[src/rtl/instr_encoder_loader_pkg.sv]
// Shared opcode type codes, AVR encoding prefixes and the symbolic-to-word encoder.
package instr_encoder_loader_pkg;

    localparam int unsigned OPCODE_COUNT = 4;

    typedef enum logic [OPCODE_COUNT-1:0] {
        TYPE_NOP = 4'h0,
        TYPE_ADD = 4'h1,
        TYPE_ADC = 4'h2,
        TYPE_SUB = 4'h3,
        TYPE_AND = 4'h4,
        TYPE_OR  = 4'h5,
        TYPE_NEG = 4'h6
    } opcode_e;

    localparam logic [5:0] ENC_ADC_PFX = 6'b000111;
    localparam logic [5:0] ENC_ADD_PFX = 6'b000011;
    localparam logic [5:0] ENC_SUB_PFX = 6'b000110;
    localparam logic [5:0] ENC_AND_PFX = 6'b001000;
    localparam logic [5:0] ENC_OR_PFX  = 6'b001010;
    localparam logic [6:0] ENC_NEG_PFX = 7'b1001010;
    localparam logic [3:0] ENC_NEG_LO  = 4'b0001;

    typedef enum logic [1:0] {
        ST_IDLE,
        ST_LOAD,
        ST_DRAIN,
        ST_DONE
    } state_e;

    typedef struct packed {
        logic        known;
        logic [15:0] word;
    } enc_t;

    function automatic enc_t encode_instr(input logic [OPCODE_COUNT-1:0] typ,
                                          input logic [4:0] rd,
                                          input logic [4:0] rr);
        enc_t e;
        e.known = 1'b1;
        e.word  = '0;
        case (typ)
            TYPE_ADC: e.word = {ENC_ADC_PFX, rr[4], rd, rr[3:0]};
            TYPE_ADD: e.word = {ENC_ADD_PFX, rr[4], rd, rr[3:0]};
            TYPE_SUB: e.word = {ENC_SUB_PFX, rr[4], rd, rr[3:0]};
            TYPE_AND: e.word = {ENC_AND_PFX, rr[4], rd, rr[3:0]};
            TYPE_OR:  e.word = {ENC_OR_PFX,  rr[4], rd, rr[3:0]};
            TYPE_NEG: e.word = {ENC_NEG_PFX, rd, ENC_NEG_LO};
            TYPE_NOP: e.word = '0;
            default:  e.known = 1'b0;
        endcase
        return e;
    endfunction

endpackage

[src/rtl/instr_encoder_loader_if.sv]
// Request stream (symbolic instruction in) and program-memory write port.
interface instr_encoder_loader_if #(
    parameter int unsigned INSTR_WIDTH  = 16,
    parameter int unsigned R_ADDR_WIDTH = 5,
    parameter int unsigned ADDR_WIDTH   = 8
) ();
    import instr_encoder_loader_pkg::*;

    logic                    in_valid;
    logic                    in_ready;
    logic [OPCODE_COUNT-1:0] in_type;
    logic [R_ADDR_WIDTH-1:0] in_rd;
    logic [R_ADDR_WIDTH-1:0] in_rr;
    logic                    in_last;
    logic                    mem_we;
    logic [ADDR_WIDTH-1:0]   mem_addr;
    logic [INSTR_WIDTH-1:0]  mem_wdata;
    logic                    mem_ready;

    modport slave (
        input  in_valid, in_type, in_rd, in_rr, in_last, mem_ready,
        output in_ready, mem_we, mem_addr, mem_wdata
    );

    modport master (
        output in_valid, in_type, in_rd, in_rr, in_last, mem_ready,
        input  in_ready, mem_we, mem_addr, mem_wdata
    );

endinterface

[src/rtl/instr_encoder_loader_sync_fifo.sv]
// Synchronous FIFO with flush; pointer MSB distinguishes full from empty.
module sync_fifo #(
    parameter int unsigned WIDTH = 16,
    parameter int unsigned DEPTH = 4
) (
    input  logic             clk,
    input  logic             rst_n,
    input  logic             flush_i,
    input  logic             push_i,
    input  logic             pop_i,
    input  logic [WIDTH-1:0] wdata_i,
    output logic [WIDTH-1:0] rdata_o,
    output logic             full_o,
    output logic             empty_o
);
    localparam int unsigned AW = $clog2(DEPTH);

    logic [WIDTH-1:0] mem_q [DEPTH];
    logic [AW:0]      wr_ptr_q;
    logic [AW:0]      rd_ptr_q;
    logic             do_push;
    logic             do_pop;

    assign empty_o = (wr_ptr_q == rd_ptr_q);
    assign full_o  = (wr_ptr_q[AW] != rd_ptr_q[AW]) && (wr_ptr_q[AW-1:0] == rd_ptr_q[AW-1:0]);
    assign do_push = push_i && !full_o;
    assign do_pop  = pop_i && !empty_o;
    assign rdata_o = mem_q[rd_ptr_q[AW-1:0]];

    always_ff @(posedge clk or negedge rst_n) begin
        if (!rst_n) begin
            wr_ptr_q <= '0;
            rd_ptr_q <= '0;
            for (int unsigned i = 0; i < DEPTH; i++) begin
                mem_q[i] <= '0;
            end
        end else if (flush_i) begin
            wr_ptr_q <= '0;
            rd_ptr_q <= '0;
        end else begin
            if (do_push) begin
                mem_q[wr_ptr_q[AW-1:0]] <= wdata_i;
                wr_ptr_q <= wr_ptr_q + (AW+1)'(1);
            end
            if (do_pop) begin
                rd_ptr_q <= rd_ptr_q + (AW+1)'(1);
            end
        end
    end

endmodule

[src/rtl/instr_encoder_loader.sv]
// Encodes symbolic instructions into AVR words and streams them into
// consecutive program-memory addresses through a small FIFO.
module instr_encoder_loader
    import instr_encoder_loader_pkg::*;
#(
    parameter int unsigned INSTR_WIDTH  = 16,
    parameter int unsigned R_ADDR_WIDTH = 5,
    parameter int unsigned ADDR_WIDTH   = 8,
    parameter int unsigned FIFO_DEPTH   = 4
) (
    input  logic                  clk,
    input  logic                  rst_n,
    input  logic                  start_i,
    input  logic [ADDR_WIDTH-1:0] base_addr_i,
    instr_encoder_loader_if.slave bus,
    output logic                  busy_o,
    output logic                  done_o,
    output logic                  err_unknown_o,
    output logic                  err_overflow_o,
    output logic [ADDR_WIDTH:0]   word_count_o
);
    state_e                  state_q;
    logic [ADDR_WIDTH-1:0]   addr_q;
    logic [ADDR_WIDTH:0]     word_count_q;
    logic                    err_unknown_q;
    logic                    err_overflow_q;

    logic [R_ADDR_WIDTH-1:0] rd;
    logic [R_ADDR_WIDTH-1:0] rr;
    enc_t                    enc;
    logic                    accept;
    logic                    push;
    logic                    wr_fire;
    logic                    fifo_full;
    logic                    fifo_empty;
    logic [INSTR_WIDTH-1:0]  fifo_head;

    assign rd = bus.in_rd;
    assign rr = bus.in_rr;

    always_comb begin
        enc = encode_instr(bus.in_type, rd, rr);
    end

    assign bus.in_ready  = (state_q == ST_LOAD) && !fifo_full;
    assign bus.mem_we    = !fifo_empty && ((state_q == ST_LOAD) || (state_q == ST_DRAIN));
    assign bus.mem_addr  = addr_q;
    assign bus.mem_wdata = fifo_head;

    assign accept  = bus.in_valid && bus.in_ready;
    // A restart flushes the FIFO, so anything offered in that cycle is dropped.
    assign push    = accept && enc.known && !start_i;
    assign wr_fire = bus.mem_we && bus.mem_ready;

    sync_fifo #(
        .WIDTH (INSTR_WIDTH),
        .DEPTH (FIFO_DEPTH)
    ) u_fifo (
        .clk     (clk),
        .rst_n   (rst_n),
        .flush_i (start_i),
        .push_i  (push),
        .pop_i   (wr_fire),
        .wdata_i (enc.word),
        .rdata_o (fifo_head),
        .full_o  (fifo_full),
        .empty_o (fifo_empty)
    );

    always_ff @(posedge clk or negedge rst_n) begin
        if (!rst_n) begin
            state_q        <= ST_IDLE;
            addr_q         <= '0;
            word_count_q   <= '0;
            err_unknown_q  <= 1'b0;
            err_overflow_q <= 1'b0;
        end else if (start_i) begin
            state_q        <= ST_LOAD;
            addr_q         <= base_addr_i;
            word_count_q   <= '0;
            err_unknown_q  <= 1'b0;
            err_overflow_q <= 1'b0;
        end else begin
            if (wr_fire) begin
                addr_q       <= addr_q + ADDR_WIDTH'(1);
                word_count_q <= word_count_q + (ADDR_WIDTH+1)'(1);
                if (addr_q == '1) begin
                    err_overflow_q <= 1'b1;
                end
            end
            if (accept && !enc.known) begin
                err_unknown_q <= 1'b1;
            end
            case (state_q)
                ST_LOAD:  if (accept && bus.in_last) state_q <= ST_DRAIN;
                ST_DRAIN: if (fifo_empty) state_q <= ST_DONE;
                default:  ;
            endcase
        end
    end

    assign busy_o         = (state_q == ST_LOAD) || (state_q == ST_DRAIN);
    assign done_o         = (state_q == ST_DONE);
    assign err_unknown_o  = err_unknown_q;
    assign err_overflow_o = err_overflow_q;
    assign word_count_o   = word_count_q;

endmodule

[src/flat_wrapper.sv]
// flat-port wrapper written by rule: the top's interface ports become plain ports
module instr_encoder_loader_flat import instr_encoder_loader_pkg::*;
#(
    parameter int unsigned INSTR_WIDTH  = 16,
    parameter int unsigned R_ADDR_WIDTH = 5,
    parameter int unsigned ADDR_WIDTH   = 8,
    parameter int unsigned FIFO_DEPTH   = 4
)
  (clk, rst_n, start_i, base_addr_i, busy_o, done_o, err_unknown_o, err_overflow_o, word_count_o, bus_in_valid, bus_in_type, bus_in_rd, bus_in_rr, bus_in_last, bus_mem_ready, bus_in_ready, bus_mem_we, bus_mem_addr, bus_mem_wdata);
  instr_encoder_loader_if #(.INSTR_WIDTH(INSTR_WIDTH), .R_ADDR_WIDTH(R_ADDR_WIDTH), .ADDR_WIDTH(ADDR_WIDTH)) bus_i ();
  input  logic clk;
  input  logic rst_n;
  input  logic start_i;
  input  logic [ADDR_WIDTH-1:0] base_addr_i;
  output logic busy_o;
  output logic done_o;
  output logic err_unknown_o;
  output logic err_overflow_o;
  output logic [ADDR_WIDTH:0] word_count_o;
  input wire logic [$bits(bus_i.in_valid)-1:0] bus_in_valid;
  input wire logic [$bits(bus_i.in_type)-1:0] bus_in_type;
  input wire logic [$bits(bus_i.in_rd)-1:0] bus_in_rd;
  input wire logic [$bits(bus_i.in_rr)-1:0] bus_in_rr;
  input wire logic [$bits(bus_i.in_last)-1:0] bus_in_last;
  input wire logic [$bits(bus_i.mem_ready)-1:0] bus_mem_ready;
  output wire logic [$bits(bus_i.in_ready)-1:0] bus_in_ready;
  output wire logic [$bits(bus_i.mem_we)-1:0] bus_mem_we;
  output wire logic [$bits(bus_i.mem_addr)-1:0] bus_mem_addr;
  output wire logic [$bits(bus_i.mem_wdata)-1:0] bus_mem_wdata;
  assign bus_i.in_valid = bus_in_valid;
  assign bus_i.in_type = bus_in_type;
  assign bus_i.in_rd = bus_in_rd;
  assign bus_i.in_rr = bus_in_rr;
  assign bus_i.in_last = bus_in_last;
  assign bus_i.mem_ready = bus_mem_ready;
  assign bus_in_ready = bus_i.in_ready;
  assign bus_mem_we = bus_i.mem_we;
  assign bus_mem_addr = bus_i.mem_addr;
  assign bus_mem_wdata = bus_i.mem_wdata;
  instr_encoder_loader #(.INSTR_WIDTH(INSTR_WIDTH), .R_ADDR_WIDTH(R_ADDR_WIDTH), .ADDR_WIDTH(ADDR_WIDTH), .FIFO_DEPTH(FIFO_DEPTH)) u_core (.clk(clk), .rst_n(rst_n), .start_i(start_i), .base_addr_i(base_addr_i), .bus(bus_i), .busy_o(busy_o), .done_o(done_o), .err_unknown_o(err_unknown_o), .err_overflow_o(err_overflow_o), .word_count_o(word_count_o));
endmodule
[config.mk]
export PLATFORM = ihp-sg13g2
export DESIGN_NAME = instr_encoder_loader_flat
export DESIGN_NICKNAME = d
export VERILOG_FILES = /design/src/rtl/instr_encoder_loader_pkg.sv /design/src/rtl/instr_encoder_loader_if.sv /design/src/rtl/instr_encoder_loader_sync_fifo.sv /design/src/rtl/instr_encoder_loader.sv /design/src/flat_wrapper.sv
export SDC_FILE = /design/constraint.sdc
export NUM_CORES = 1
export LEC_CHECK = 0
export CAP_MARGIN = 10
export CORE_UTILIZATION = 40
export DETAILED_ROUTE_END_ITERATION = 10
export DONT_BUFFER_PORTS = 1
export GPL_TIMING_DRIVEN = 0
export MAX_ROUTING_LAYER = Metal4
export PLACE_DENSITY = 0.62
export SYNTH_ARGS = -nofsm -noshare
export SYNTH_HDL_FRONTEND = slang
export SYNTH_HIERARCHICAL = 1
export SYNTH_SLANG_ARGS = --single-unit
[constraint.sdc]
create_clock -name clk -period 1.8 [get_ports clk]
set_clock_uncertainty 0.1 [all_clocks]
set_input_delay 0.45 -clock clk [delete_from_list [all_inputs] [get_ports clk]]
set_output_delay 0.45 -clock clk [all_outputs]
set_load 0.01 [all_outputs]
[ihp-sg13g2_excerpts/config.mk]
# Excerpt of ihp-sg13g2/config.mk
# The design's config.mk overrides what is set with ?=.
export DONT_USE_CELLS += \
sg13g2_lgcp_1 \
sg13g2_sighold \
sg13g2_slgcp_1 \
sg13g2_dfrbp_2
export IO_PLACER_V ?= Metal2
export IO_PLACER_H ?= Metal3
export MIN_ROUTING_LAYER    ?= Metal2
export MAX_ROUTING_LAYER    ?= Metal5
[ihp-sg13g2_excerpts/tech.lef]
# Excerpt of ihp-sg13g2/lef/sg13g2_tech.lef
LAYER Metal1
  TYPE ROUTING ;
  DIRECTION HORIZONTAL ;
  PITCH 0.42 ;
  WIDTH 0.16 ;
END Metal1
LAYER Metal2
  TYPE ROUTING ;
  DIRECTION VERTICAL ;
  PITCH 0.48 ;
  WIDTH 0.20 ;
END Metal2
LAYER Metal3
  TYPE ROUTING ;
  DIRECTION HORIZONTAL ;
  PITCH 0.42 ;
  WIDTH 0.20 ;
END Metal3
LAYER Metal4
  TYPE ROUTING ;
  DIRECTION VERTICAL ;
  PITCH 0.48 ;
  WIDTH 0.20 ;
END Metal4
LAYER Metal5
  TYPE ROUTING ;
  DIRECTION HORIZONTAL ;
  PITCH 0.42 ;
  WIDTH 0.20 ;
END Metal5
# Excerpt of ihp-sg13g2/lef/sg13g2_stdcell.lef
SITE CoreSite
  CLASS CORE ;
  SIZE 0.48 BY 3.78 ;
END CoreSite
[ihp-sg13g2_excerpts/setRC.tcl]
# Excerpt of ihp-sg13g2/setRC.tcl
# Resistance in kohm and capacitance in pF, per um of wire. Final timing uses extracted values instead.
set_layer_rc -layer Metal2 -resistance 2.53519E-03 -capacitance 1.69121E-04
set_layer_rc -layer Metal3 -resistance 1.54329E-03 -capacitance 1.82832E-04
set_layer_rc -layer Metal4 -resistance 6.31424E-04 -capacitance 1.66454E-04
set_layer_rc -layer Metal5 -resistance 6.84051E-04 -capacitance 8.57431E-05
set_wire_rc -signal -resistance 2.07259E-03 -capacitance 1.73072E-04
set_wire_rc -clock -resistance 2.48603E-03 -capacitance 1.44812E-04
[ihp-sg13g2_excerpts/cells.lib]
/* An excerpt, not the whole library; the values are those that the flow read. Cells: for some kinds
   of gate, the type with the most total area after synthesis. It also covers part of the worst
   setup path after synthesis. Delay tables are given for some arcs of that path. Other cells,
   attributes and tables are omitted. */
/* ihp-sg13g2/lib/sg13g2_stdcell_typ_1p20V_25C.lib */
library (sg13g2_stdcell_typ_1p20V_25C) {
  delay_model : table_lookup;
  capacitive_load_unit (1,pf);
  leakage_power_unit : "1pW";
  time_unit : "1ns";
  voltage_unit : "1V";
  nom_temperature : 25;
  nom_voltage : 1.2;
  operating_conditions (sg13g2_stdcell_typ_1p20V_25C) {
    process : 1;
    temperature : 25;
    voltage : 1.2;
  }
  lu_table_template (TIMING_DELAY_7x7ds1) {
    variable_1 : input_net_transition;
    variable_2 : total_output_net_capacitance;
  }
  cell (sg13g2_a21oi_1) {
    area : 9.072;
    cell_leakage_power : 114.477;
    pin (Y) {
      direction : "output";
      function : "!((A1*A2)+B1)";
    }
    pin (A1) {
      direction : "input";
      capacitance : 0.00301392;
    }
    pin (A2) {
      direction : "input";
      capacitance : 0.00304949;
    }
    pin (B1) {
      direction : "input";
      capacitance : 0.00287829;
    }
  }
  cell (sg13g2_buf_16) {
    area : 45.36;
    pin (X) {
      direction : "output";
      function : "A";
      timing () {
        related_pin : "A";
        timing_sense : positive_unate;
        timing_type : combinational;
        cell_fall (TIMING_DELAY_7x7ds1) {
          index_1 ("0.0186, 0.0966, 0.174, 0.3294, 0.6408, 1.263, 2.5074");
          index_2 ("0.001, 0.3744, 0.624, 1.0368, 1.728, 2.88, 4.8");
          values ( \
            "0.0631229, 0.12956, 0.165312, 0.223308, 0.320019, 0.480939, 0.749005", \
            "0.100157, 0.167888, 0.203552, 0.261638, 0.358405, 0.519348, 0.78702", \
            "0.124746, 0.194519, 0.230303, 0.288416, 0.385101, 0.546034, 0.813954", \
            "0.160312, 0.234926, 0.270804, 0.328902, 0.425571, 0.586231, 0.854067", \
            "0.208986, 0.292811, 0.329244, 0.386726, 0.482565, 0.643289, 0.910704", \
            "0.26891, 0.367907, 0.406347, 0.464199, 0.560185, 0.719694, 0.985989", \
            "0.346639, 0.465055, 0.50836, 0.569306, 0.66554, 0.826143, 1.0922" \
          );
        }
      }
    }
    pin (A) {
      direction : "input";
      capacitance : 0.0170499;
    }
  }
  cell (sg13g2_dfrbpq_1) {
    area : 48.9888;
    cell_leakage_power : 510.516;
    pin (Q) {
      direction : "output";
      function : "IQ";
      timing () {
        related_pin : "CLK";
        timing_sense : non_unate;
        timing_type : rising_edge;
        cell_fall (TIMING_DELAY_7x7ds1) {
          index_1 ("0.0186, 0.0966, 0.174, 0.3294, 0.6408, 1.263, 2.5074");
          index_2 ("0.001, 0.0234, 0.039, 0.0648, 0.108, 0.18, 0.3");
          values ( \
            "0.154285, 0.209118, 0.243731, 0.300859, 0.396453, 0.555453, 0.820278", \
            "0.191894, 0.246853, 0.281603, 0.338701, 0.434144, 0.593605, 0.857955", \
            "0.217177, 0.272107, 0.306819, 0.363899, 0.459339, 0.618299, 0.883161", \
            "0.253708, 0.308658, 0.343414, 0.400468, 0.495945, 0.654813, 0.919667", \
            "0.304544, 0.359502, 0.394272, 0.451322, 0.546755, 0.705678, 0.97054", \
            "0.373717, 0.428682, 0.463415, 0.520528, 0.615938, 0.774976, 1.03977", \
            "0.460282, 0.51517, 0.549932, 0.607023, 0.702482, 0.861511, 1.12629" \
          );
        }
      }
    }
    pin (CLK) {
      direction : "input";
      capacitance : 0.00276968;
    }
    pin (D) {
      direction : "input";
      capacitance : 0.00141962;
    }
    pin (RESET_B) {
      direction : "input";
      capacitance : 0.00508666;
    }
    ff (IQ,IQN) {
      clear : "RESET_B'";
      clocked_on : "CLK";
      next_state : "D";
    }
  }
  cell (sg13g2_mux2_1) {
    area : 18.144;
    cell_leakage_power : 246.339;
    pin (X) {
      direction : "output";
      function : "(!S*A0)+(S*A1)";
    }
    pin (A0) {
      direction : "input";
      capacitance : 0.00278055;
    }
    pin (A1) {
      direction : "input";
      capacitance : 0.00288461;
    }
    pin (S) {
      direction : "input";
      capacitance : 0.00505031;
    }
  }
  cell (sg13g2_nand2_1) {
    area : 7.2576;
    pin (Y) {
      direction : "output";
      function : "!(A*B)";
      timing () {
        related_pin : "B";
        timing_sense : negative_unate;
        timing_type : combinational;
        cell_fall (TIMING_DELAY_7x7ds1) {
          index_1 ("0.0186, 0.0966, 0.174, 0.3294, 0.6408, 1.263, 2.5074");
          index_2 ("0.001, 0.0234, 0.039, 0.0648, 0.108, 0.18, 0.3");
          values ( \
            "0.0350609, 0.128175, 0.191859, 0.297118, 0.473446, 0.766725, 1.25585", \
            "0.0596944, 0.16506, 0.229528, 0.335047, 0.5114, 0.805367, 1.2942", \
            "0.0739712, 0.196359, 0.264002, 0.370969, 0.547623, 0.84148, 1.33094", \
            "0.0923331, 0.247586, 0.323694, 0.43819, 0.618674, 0.913244, 1.40263", \
            "0.116725, 0.327295, 0.421046, 0.55329, 0.750662, 1.05624, 1.54838", \
            "0.151386, 0.445147, 0.56843, 0.735453, 0.970356, 1.31214, 1.83084", \
            "0.202186, 0.606791, 0.781096, 1.00635, 1.30755, 1.72415, 2.31785" \
          );
        }
      }
    }
    pin (A) {
      direction : "input";
      capacitance : 0.00288593;
    }
    pin (B) {
      direction : "input";
      capacitance : 0.00297812;
    }
  }
  cell (sg13g2_nand3_1) {
    area : 9.072;
    cell_leakage_power : 87.1848;
    pin (Y) {
      direction : "output";
      function : "!(A*B*C)";
    }
    pin (A) {
      direction : "input";
      capacitance : 0.00287977;
    }
    pin (B) {
      direction : "input";
      capacitance : 0.00300949;
    }
    pin (C) {
      direction : "input";
      capacitance : 0.00297917;
    }
  }
  cell (sg13g2_o21ai_1) {
    area : 9.072;
    cell_leakage_power : 126.64;
    pin (Y) {
      direction : "output";
      function : "!((A1+A2)*B1)";
    }
    pin (A1) {
      direction : "input";
      capacitance : 0.00337155;
    }
    pin (A2) {
      direction : "input";
      capacitance : 0.0033406;
    }
    pin (B1) {
      direction : "input";
      capacitance : 0.00320963;
    }
  }
}
* Word level (Yosys, flattened, before mapping)
Cells that the tools add are included.
Widths: inputs -> output; s select.
** Operators by class
- $lt $le $gt $ge :: 3
- Add/sub/neg operators :: 4
- Bitwise logic cells :: 3
- Reductions and logical operators :: 28
- Multiplexer cells :: 25
- Equal/unequal tests :: 15
** Operators with widths (number)
- $pmux 16 s6 :: 1
- $bwmux 64 :: 1
- $mux 16 :: 3
- $bmux 16 s2 :: 1
- $demux 16 s2 :: 1
- $mux 9 :: 2
- $mux 8 :: 2
- $eq 4x3->1 const B :: 3
- $logic_and 1x1->1 :: 12
- $mux 3 :: 4
- $reduce_bool 2->1 :: 5
- $add 9x1->9 const B :: 1
- $add 8x1->8 const B :: 1
- $eq 4x2->1 const B :: 2
- $eq 8x8->1 const B :: 1
- $reduce_or 7->1 :: 1
- $add 3x1->3 const B :: 2
- $ge 3x3->1 const B :: 2
- $mux 1 :: 6
- $mux 2 :: 3
- $not 2->3 :: 2
- $eq 2x2->1 const B :: 2
- $eq 4x1->1 const B :: 1
- $logic_not 1->1 :: 4
- other kinds (14) :: 15
** Storage, ports and cells
- Bits in registers :: 91
- Word-level logic and storage cells :: 89
- Output and inout port bits :: 39

* Depth between registers and ports, before layout
- Depth after elaboration :: 10
- Mapped depth :: 12
- Depth with buffers taken out :: 10

* By module
The synthesis kept the hierarchy.
** By module, submodules not included
- sync_fifo :: times used 1, cells each 215, sequential area each 3429.2 um^2, area an instance 5994.8 um^2
- instr_encoder_loader :: times used 1, cells each 155, sequential area each 1028.8 um^2, area an instance 2287.9 um^2

* Least setup slack after synthesis
Ideal clock, no wire load.
- Path type :: register to register
- Start :: register u_core.u_fifo.wr_ptr_q[0]
- End :: register u_core/u_fifo/mem_q[13] (netlist name)
- Arrival :: 1.766 ns
- Stages on the path, launching flop included :: 13
- Period minus slack after synthesis :: 1.984 ns
- Required time :: 1.582 ns
- Slack :: -0.184 ns
- Buffers on the path :: 3
- Library setup time :: 0.118 ns
- Cells stage by stage :: dfrbpq_1 buf_16 xnor2_1 nand3_1 inv_2 nor3_1 nand2_1 nor3_1 inv_1 or4_1 buf_8 buf_16 mux2_1
** Between the ends
- Word-level cells in the longest chain between the ends :: 9
- Elaborated cells between the ends (all ways) :: 16
- Classes of those cells :: order compare (2); eq/ne (1); mux (3); bitwise (1); reduce/logical (9)
** RTL lines
- from (decl) :: line instr_encoder_loader_sync_fifo.sv:19 : logic [AW:0] wr_ptr_q;
- from (signal assigned) :: line instr_encoder_loader_sync_fifo.sv:43 : wr_ptr_q <= wr_ptr_q + (AW+1)'(1);
- $eq 2x2->1 :: line instr_encoder_loader_sync_fifo.sv:25 : assign full_o = (wr_ptr_q[AW] != rd_ptr_q[AW]) && (wr_ptr_q[AW-1:0] == rd_ptr_q[AW-1:0]);
- $logic_and 1x1->1 :: line instr_encoder_loader_sync_fifo.sv:25
- via u_core.fifo_full :: line instr_encoder_loader.sv:34 : logic fifo_full;
- $logic_not 1->1 :: line instr_encoder_loader.sv:45 : assign bus.in_ready = (state_q == ST_LOAD) && !fifo_full;
- $logic_and 1x1->1 :: line instr_encoder_loader.sv:45
- via bus_in_ready :: line flat_wrapper.sv:26 : output wire logic [$bits(bus_i.in_ready)-1:0] bus_in_ready;
- $logic_and 1x1->1 :: line instr_encoder_loader.sv:50 : assign accept = bus.in_valid && bus.in_ready;
- $logic_and 1x1->1 (2 in a row) :: line instr_encoder_loader.sv:52 : assign push = accept && enc.known && !start_i;
- via u_core.push :: line instr_encoder_loader.sv:32 : logic push;
- $logic_and 1x1->1 :: line instr_encoder_loader_sync_fifo.sv:26 : assign do_push = push_i && !full_o;
- $reduce_and 2->1 (no line)
- to (signal, indexed assignment) :: line instr_encoder_loader_sync_fifo.sv:42 : mem_q[wr_ptr_q[AW-1:0]] <= wdata_i;
- to (decl) :: line instr_encoder_loader_sync_fifo.sv:18 : logic [WIDTH-1:0] mem_q [DEPTH];
The timed path passes the listed nets, and every way through them passes these cells.
A chain may end at the register's enable or synchronous reset.

* Worst setup path in the final report
- Start :: register u_core.u_fifo.wr_ptr_q[1]
- End :: register u_core/u_fifo/mem_q[26] (netlist name)
Same word-level chain as after synthesis.

* Use of the excerpt's cells after synthesis
** Cells by type
- dfrbpq_1 :: number 91, area of all instances 4458.0 um^2
- mux2_1 :: number 64, area of all instances 1161.2 um^2
- o21ai_1 :: number 19, area of all instances 172.4 um^2
- nand3_1 :: number 18, area of all instances 163.3 um^2
- a21oi_1 :: number 17, area of all instances 154.2 um^2
- buf_16 :: number 3, area of all instances 136.1 um^2
- nand2_1 :: number 13, area of all instances 94.3 um^2
- types not in the excerpt (26) :: number 145, area of all instances 1943.2 um^2
- all cells :: number 370, area of all instances 8282.7 um^2

* Worst setup path after synthesis, arc by arc
Ideal clock, no wire load.
** Launch
- Path type :: register to register
- Launch clock arrival :: 0.0000 ns
** Arcs
- dfrbpq_1 :: arc CLK->Q, edge in and out rise->fall, input transition 0.0000 ns, fanout 1, output load 0.0168 pF, cell delay 0.1839 ns
- buf_16 :: arc A->X, edge in and out fall->fall, input transition 0.0597 ns, fanout 9, output load 0.0298 pF, cell delay 0.0878 ns
- xnor2_1 :: arc B->Y, edge in and out fall->fall, input transition 0.0229 ns, fanout 4, output load 0.0117 pF, cell delay 0.1173 ns
- nand3_1 :: arc B->Y, edge in and out fall->rise, input transition 0.0900 ns, fanout 4, output load 0.0151 pF, cell delay 0.1039 ns
- inv_2 :: arc A->Y, edge in and out rise->fall, input transition 0.0908 ns, fanout 4, output load 0.0108 pF, cell delay 0.0503 ns
- nor3_1 :: arc C->Y, edge in and out fall->rise, input transition 0.0349 ns, fanout 4, output load 0.0193 pF, cell delay 0.2252 ns
- nand2_1 :: arc B->Y, edge in and out rise->fall, input transition 0.2747 ns, fanout 1, output load 0.0030 pF, cell delay 0.0989 ns
- nor3_1 :: arc B->Y, edge in and out fall->rise, input transition 0.0611 ns, fanout 6, output load 0.0179 pF, cell delay 0.2363 ns
- inv_1 :: arc A->Y, edge in and out rise->fall, input transition 0.2583 ns, fanout 5, output load 0.0140 pF, cell delay 0.1286 ns
- or4_1 :: arc B->X, edge in and out fall->fall, input transition 0.0936 ns, fanout 1, output load 0.0084 pF, cell delay 0.2357 ns
- buf_8 :: arc A->X, edge in and out fall->fall, input transition 0.0594 ns, fanout 7, output load 0.0468 pF, cell delay 0.0988 ns
- buf_16 :: arc A->X, edge in and out fall->fall, input transition 0.0341 ns, fanout 10, output load 0.0500 pF, cell delay 0.0792 ns
- mux2_1 :: arc S->X, edge in and out fall->rise, input transition 0.0258 ns, fanout 1, output load 0.0014 pF, cell delay 0.1199 ns
** End of the path
- Arrival :: 1.7657 ns
- Required time :: 1.5822 ns
- Slack :: -0.1836 ns

==> results.md <==
* Crit-path slowest cell: nor3_2
* Die height at 178.9 um
* Initial DRC Count at 91
* Seq/Total Area, Yosys at 53.82%
* I/O Buffers at 0
* Leak at 716.4 nW
* Vias per cell at 6.978
* Clock power share at 36.6%
* RSZ-0062 raised after global routing: yes
* Synth Instances at 370
* Most frequent cell after synthesis: dfrbpq_1
* Area fraction in compound gates after synthesis at 4.841%
* Simple-gate share of the synthesized area at 11.79%
* Status: finished, violations left
* # Taps at 0
* Slew Viols, Final at 0
* Via count at 3119
* Area grow syn2layout at 20.24%
* # setup viols final at 33
* Root buf cell: buf_8
* N_diodes at 0
* All-layer global routing usage at 9.194%
* Cell accounting for the most synthesized area: dfrbpq_1
* Clock sinks at 91
* Clock buffer depth at 2
* Worst Setup Path Type: reg2reg
* CP top delay family: simple AND/OR/NAND/NOR gates
* Die ar. at 32010 um^2
* Metal2 WL at 7966 um
* Maxcap violations at 0
* Max-slew headroom at 86.72%
* PD cells at 541.3 nW/um^2
* Row Count at 37
* Max incr delay on CP at 220 ps
* DRC at 0
* Hold crit path type: in2reg
* DRT Wirelength at 15760 um
* Average wire per standard cell at 35.27 um
* Final period util at 101.7%
* Number of global-route vias before repair at 3271
* Die Width at 178.9 um
* Grt total ovfl at 0
* H-tree depth at 4
* Syn. warnings at 5
* Synth cell count leaders: dfrbpq_1 (91), mux2_1 (64), o21ai_1 (19)
* Hold Buf Count CTS at 0
* Clock slew at reported path FFs at 30 ps
* Critical Path AT at 1900 ps
* Worst Setup End Kind: flop
* Failing checks: fanout limit, setup timing
* Share of cells above drive strength 1 at 15.21%
* Largest net degree at the start of global routing at 92
* Initial Util at 41.26%
* Share of the synthesized area in the top cell type at 53.82%
* TritonCTS clock tree: built
* Unique masters post-synth at 33
* CP Launch Type: flop
* Area after DPL at 8421 um^2
* VDD IR-drop max at 0.005220 V
* Number of buffers and inverters on the critical path at 5
* TritonCTS buffer count at 17
* Ports at 67
* Mux cell area share after synthesis at 21.38%
* Wire length on Metal3 at 7346 um
* Max-fanout violation count at 1
* Internal Power at 4.505 mW
* Seq pwr share at 56.0%
* Combinational power share at 7.4%
* Worst-Margin Slew at 333.1 ps
* Uppermost routed layer: Metal4
* Core Area at 20070 um^2
* Layout Utilization at 49.62%
* DRT Pass-1 Iters at 4
* Global-route wire length before repair at 23700 um
* Critical path, cell by cell: xnor2_1 > nand3_1 > inv_2 > nor3_2 > nand2_2 > nor3_2 > buf_2 > nand3_1 > buf_8 > buf_16 > buf_16 > mux2_1
* FMAX at 0.5460 GHz
* Synth Register Bits at 91
* Finished Cell Area at 9959 um^2
* PnR worst setup slack at -31.46 ps
* Antenna violations before repair at 0
* DP HPWL at 10550 um
* Crit path time final at 1831 ps
* Top_reg_cell synth: dfrbpq_1
* Ranking of synthesized cells by area: dfrbpq_1 (54%), mux2_1 (14%), mux4_1 (7.4%)
* Net Sw Power at 0.8848 mW
* Placer Congestion at 0.6637
* Mapped Avg Cell Area at 22.39 um^2
* Sw Ratio at 16.41%
* Fillers at 1059
* Mapped Area at 8283 um^2
* CP max FO at 8
* Nets at 472
* Final Hold Viols at 0
* XOR/XNOR Fraction of Synth Area at 2.804%
* Antenna viol nets, final at 0
* Wire length on Metal4 at 451 um
* Main combinational cell family by area after synthesis: multiplexers
* Hold slack at 163.1 ps
* Req. time, crit path at 1870 ps
* Clock Latency Late Sink at 290 ps
## cell families (layout without fill, tap and decap cells)
logic type | Yosys count | in the layout
buf+inv | 36 | 110
other cells | 1 | 4
mux | 80 | 80
xor+xnor | 16 | 16
simple gates | 104 | 104
flops | 91 | 91
compound gates | 42 | 42
## sequential cells by signal, indices dropped and copies added (netlist names)
name / cells
u_core/u_fifo/mem_q: 64
u_core/bus.mem_addr: 8
u_core/word_count_o: 9
u_core/u_fifo/wr_ptr_q: 3
u_core/err_overflow_o: 1
u_core/state_q: 2
u_core/u_fifo/rd_ptr_q: 3
u_core/err_unknown_o: 1
## layout by cell type (no fill, tap or decap), drive strengths merged
| master | count |
|---|---|
| nor2 | 12 |
| nand2 | 13 |
| nand2b | 9 |
| and2 | 16 |
| a22oi | 1 |
| nand3b | 4 |
| mux2 | 64 |
| mux4 | 16 |
| nor4 | 1 |
| a21o | 5 |
| xnor2 | 8 |
| or2 | 1 |
| buf | 88 |
| nand4 | 8 |
| inv | 22 |
| o21ai | 19 |
| tielo | 4 |
| nand3 | 18 |
| dfrbpq | 91 |
| a21oi | 17 |
| nor3 | 12 |
| xor2 | 8 |
| and4 | 1 |
| nor2b | 3 |
| or4 | 3 |
| or3 | 3 |
## worst paths after layout
kind | cells past startpoint | slack (ps) | end | startpoint
setup / recovery | 12 | -30 | u_core/u_fifo/mem_q[26] | u_core/u_fifo/wr_ptr_q[1]
hold / removal | 2 | 160 | u_core/bus.mem_addr[5] | base_addr_i[5]
setup reg to reg | 12 | -30 | u_core/u_fifo/mem_q[26] | u_core/u_fifo/wr_ptr_q[1]
hold reg to reg | 1 | 220 | u_core/u_fifo/mem_q[57] | u_core/u_fifo/mem_q[57]
max in group asynchronous | 0 | 1340 | u_core/u_fifo/rd_ptr_q[0] | rst_n
min in group asynchronous | 0 | 170 | u_core/word_count_o[8] | rst_n
## power groups by stage
stage | sequential [mW] | clock, mW | combinational [mW]
finish | 3.02 | 1.97 | 0.396
global route | 3.03 | 2.07 | 0.433
CTS | 3.02 | 2.00 | 0.380
detailed placement | 3.05 | 0 | 0.362
global placement | 3.04 | 0 | 0.353
floorplan | 3.02 | 0 | 0.296
## cell type report
type                       instances  area (um^2)  area share [%]
sequential                        91         4469           44.87
multi-input combinational        242         3417           34.31
timing repair buffer              53        774.7           7.779
clock buffer                      17        749.3           7.524
buffer                            18        391.9           3.935
inverter                          17        101.6           1.020
tie                                4        29.03          0.2915
clock inverter                     5        27.22          0.2733
## per-layer routing
layer	global-route usage, %	up-vias
Metal5	-	-
Metal2	15.73	1499
Metal1	-	1565
Metal3	11.27	55
Metal4	0	0
## repair_timing
item	4_1_cts	5_1_grt
setup endpoints to repair	95	83
pin swaps	10	8
setup buffers	29	14
gates resized for setup	48	24
## metrics by stage
stage / power (mW) / TNS [ps] / worst slack, ps / cells
final: 5.391 / -454.4 / -31.46 / 447
after floorplan: 3.319 / 0 / 19.67 / 373
after global placement: 3.394 / -9323 / -280.0 / 373
after global routing: 5.540 / -5178 / -154.0 / 447
after detailed placement: 3.408 / -32590 / -755.7 / 387
after CTS: 5.403 / -173.7 / -29.91 / 437
No activity file was read; power rests on OpenSTA's default activity.
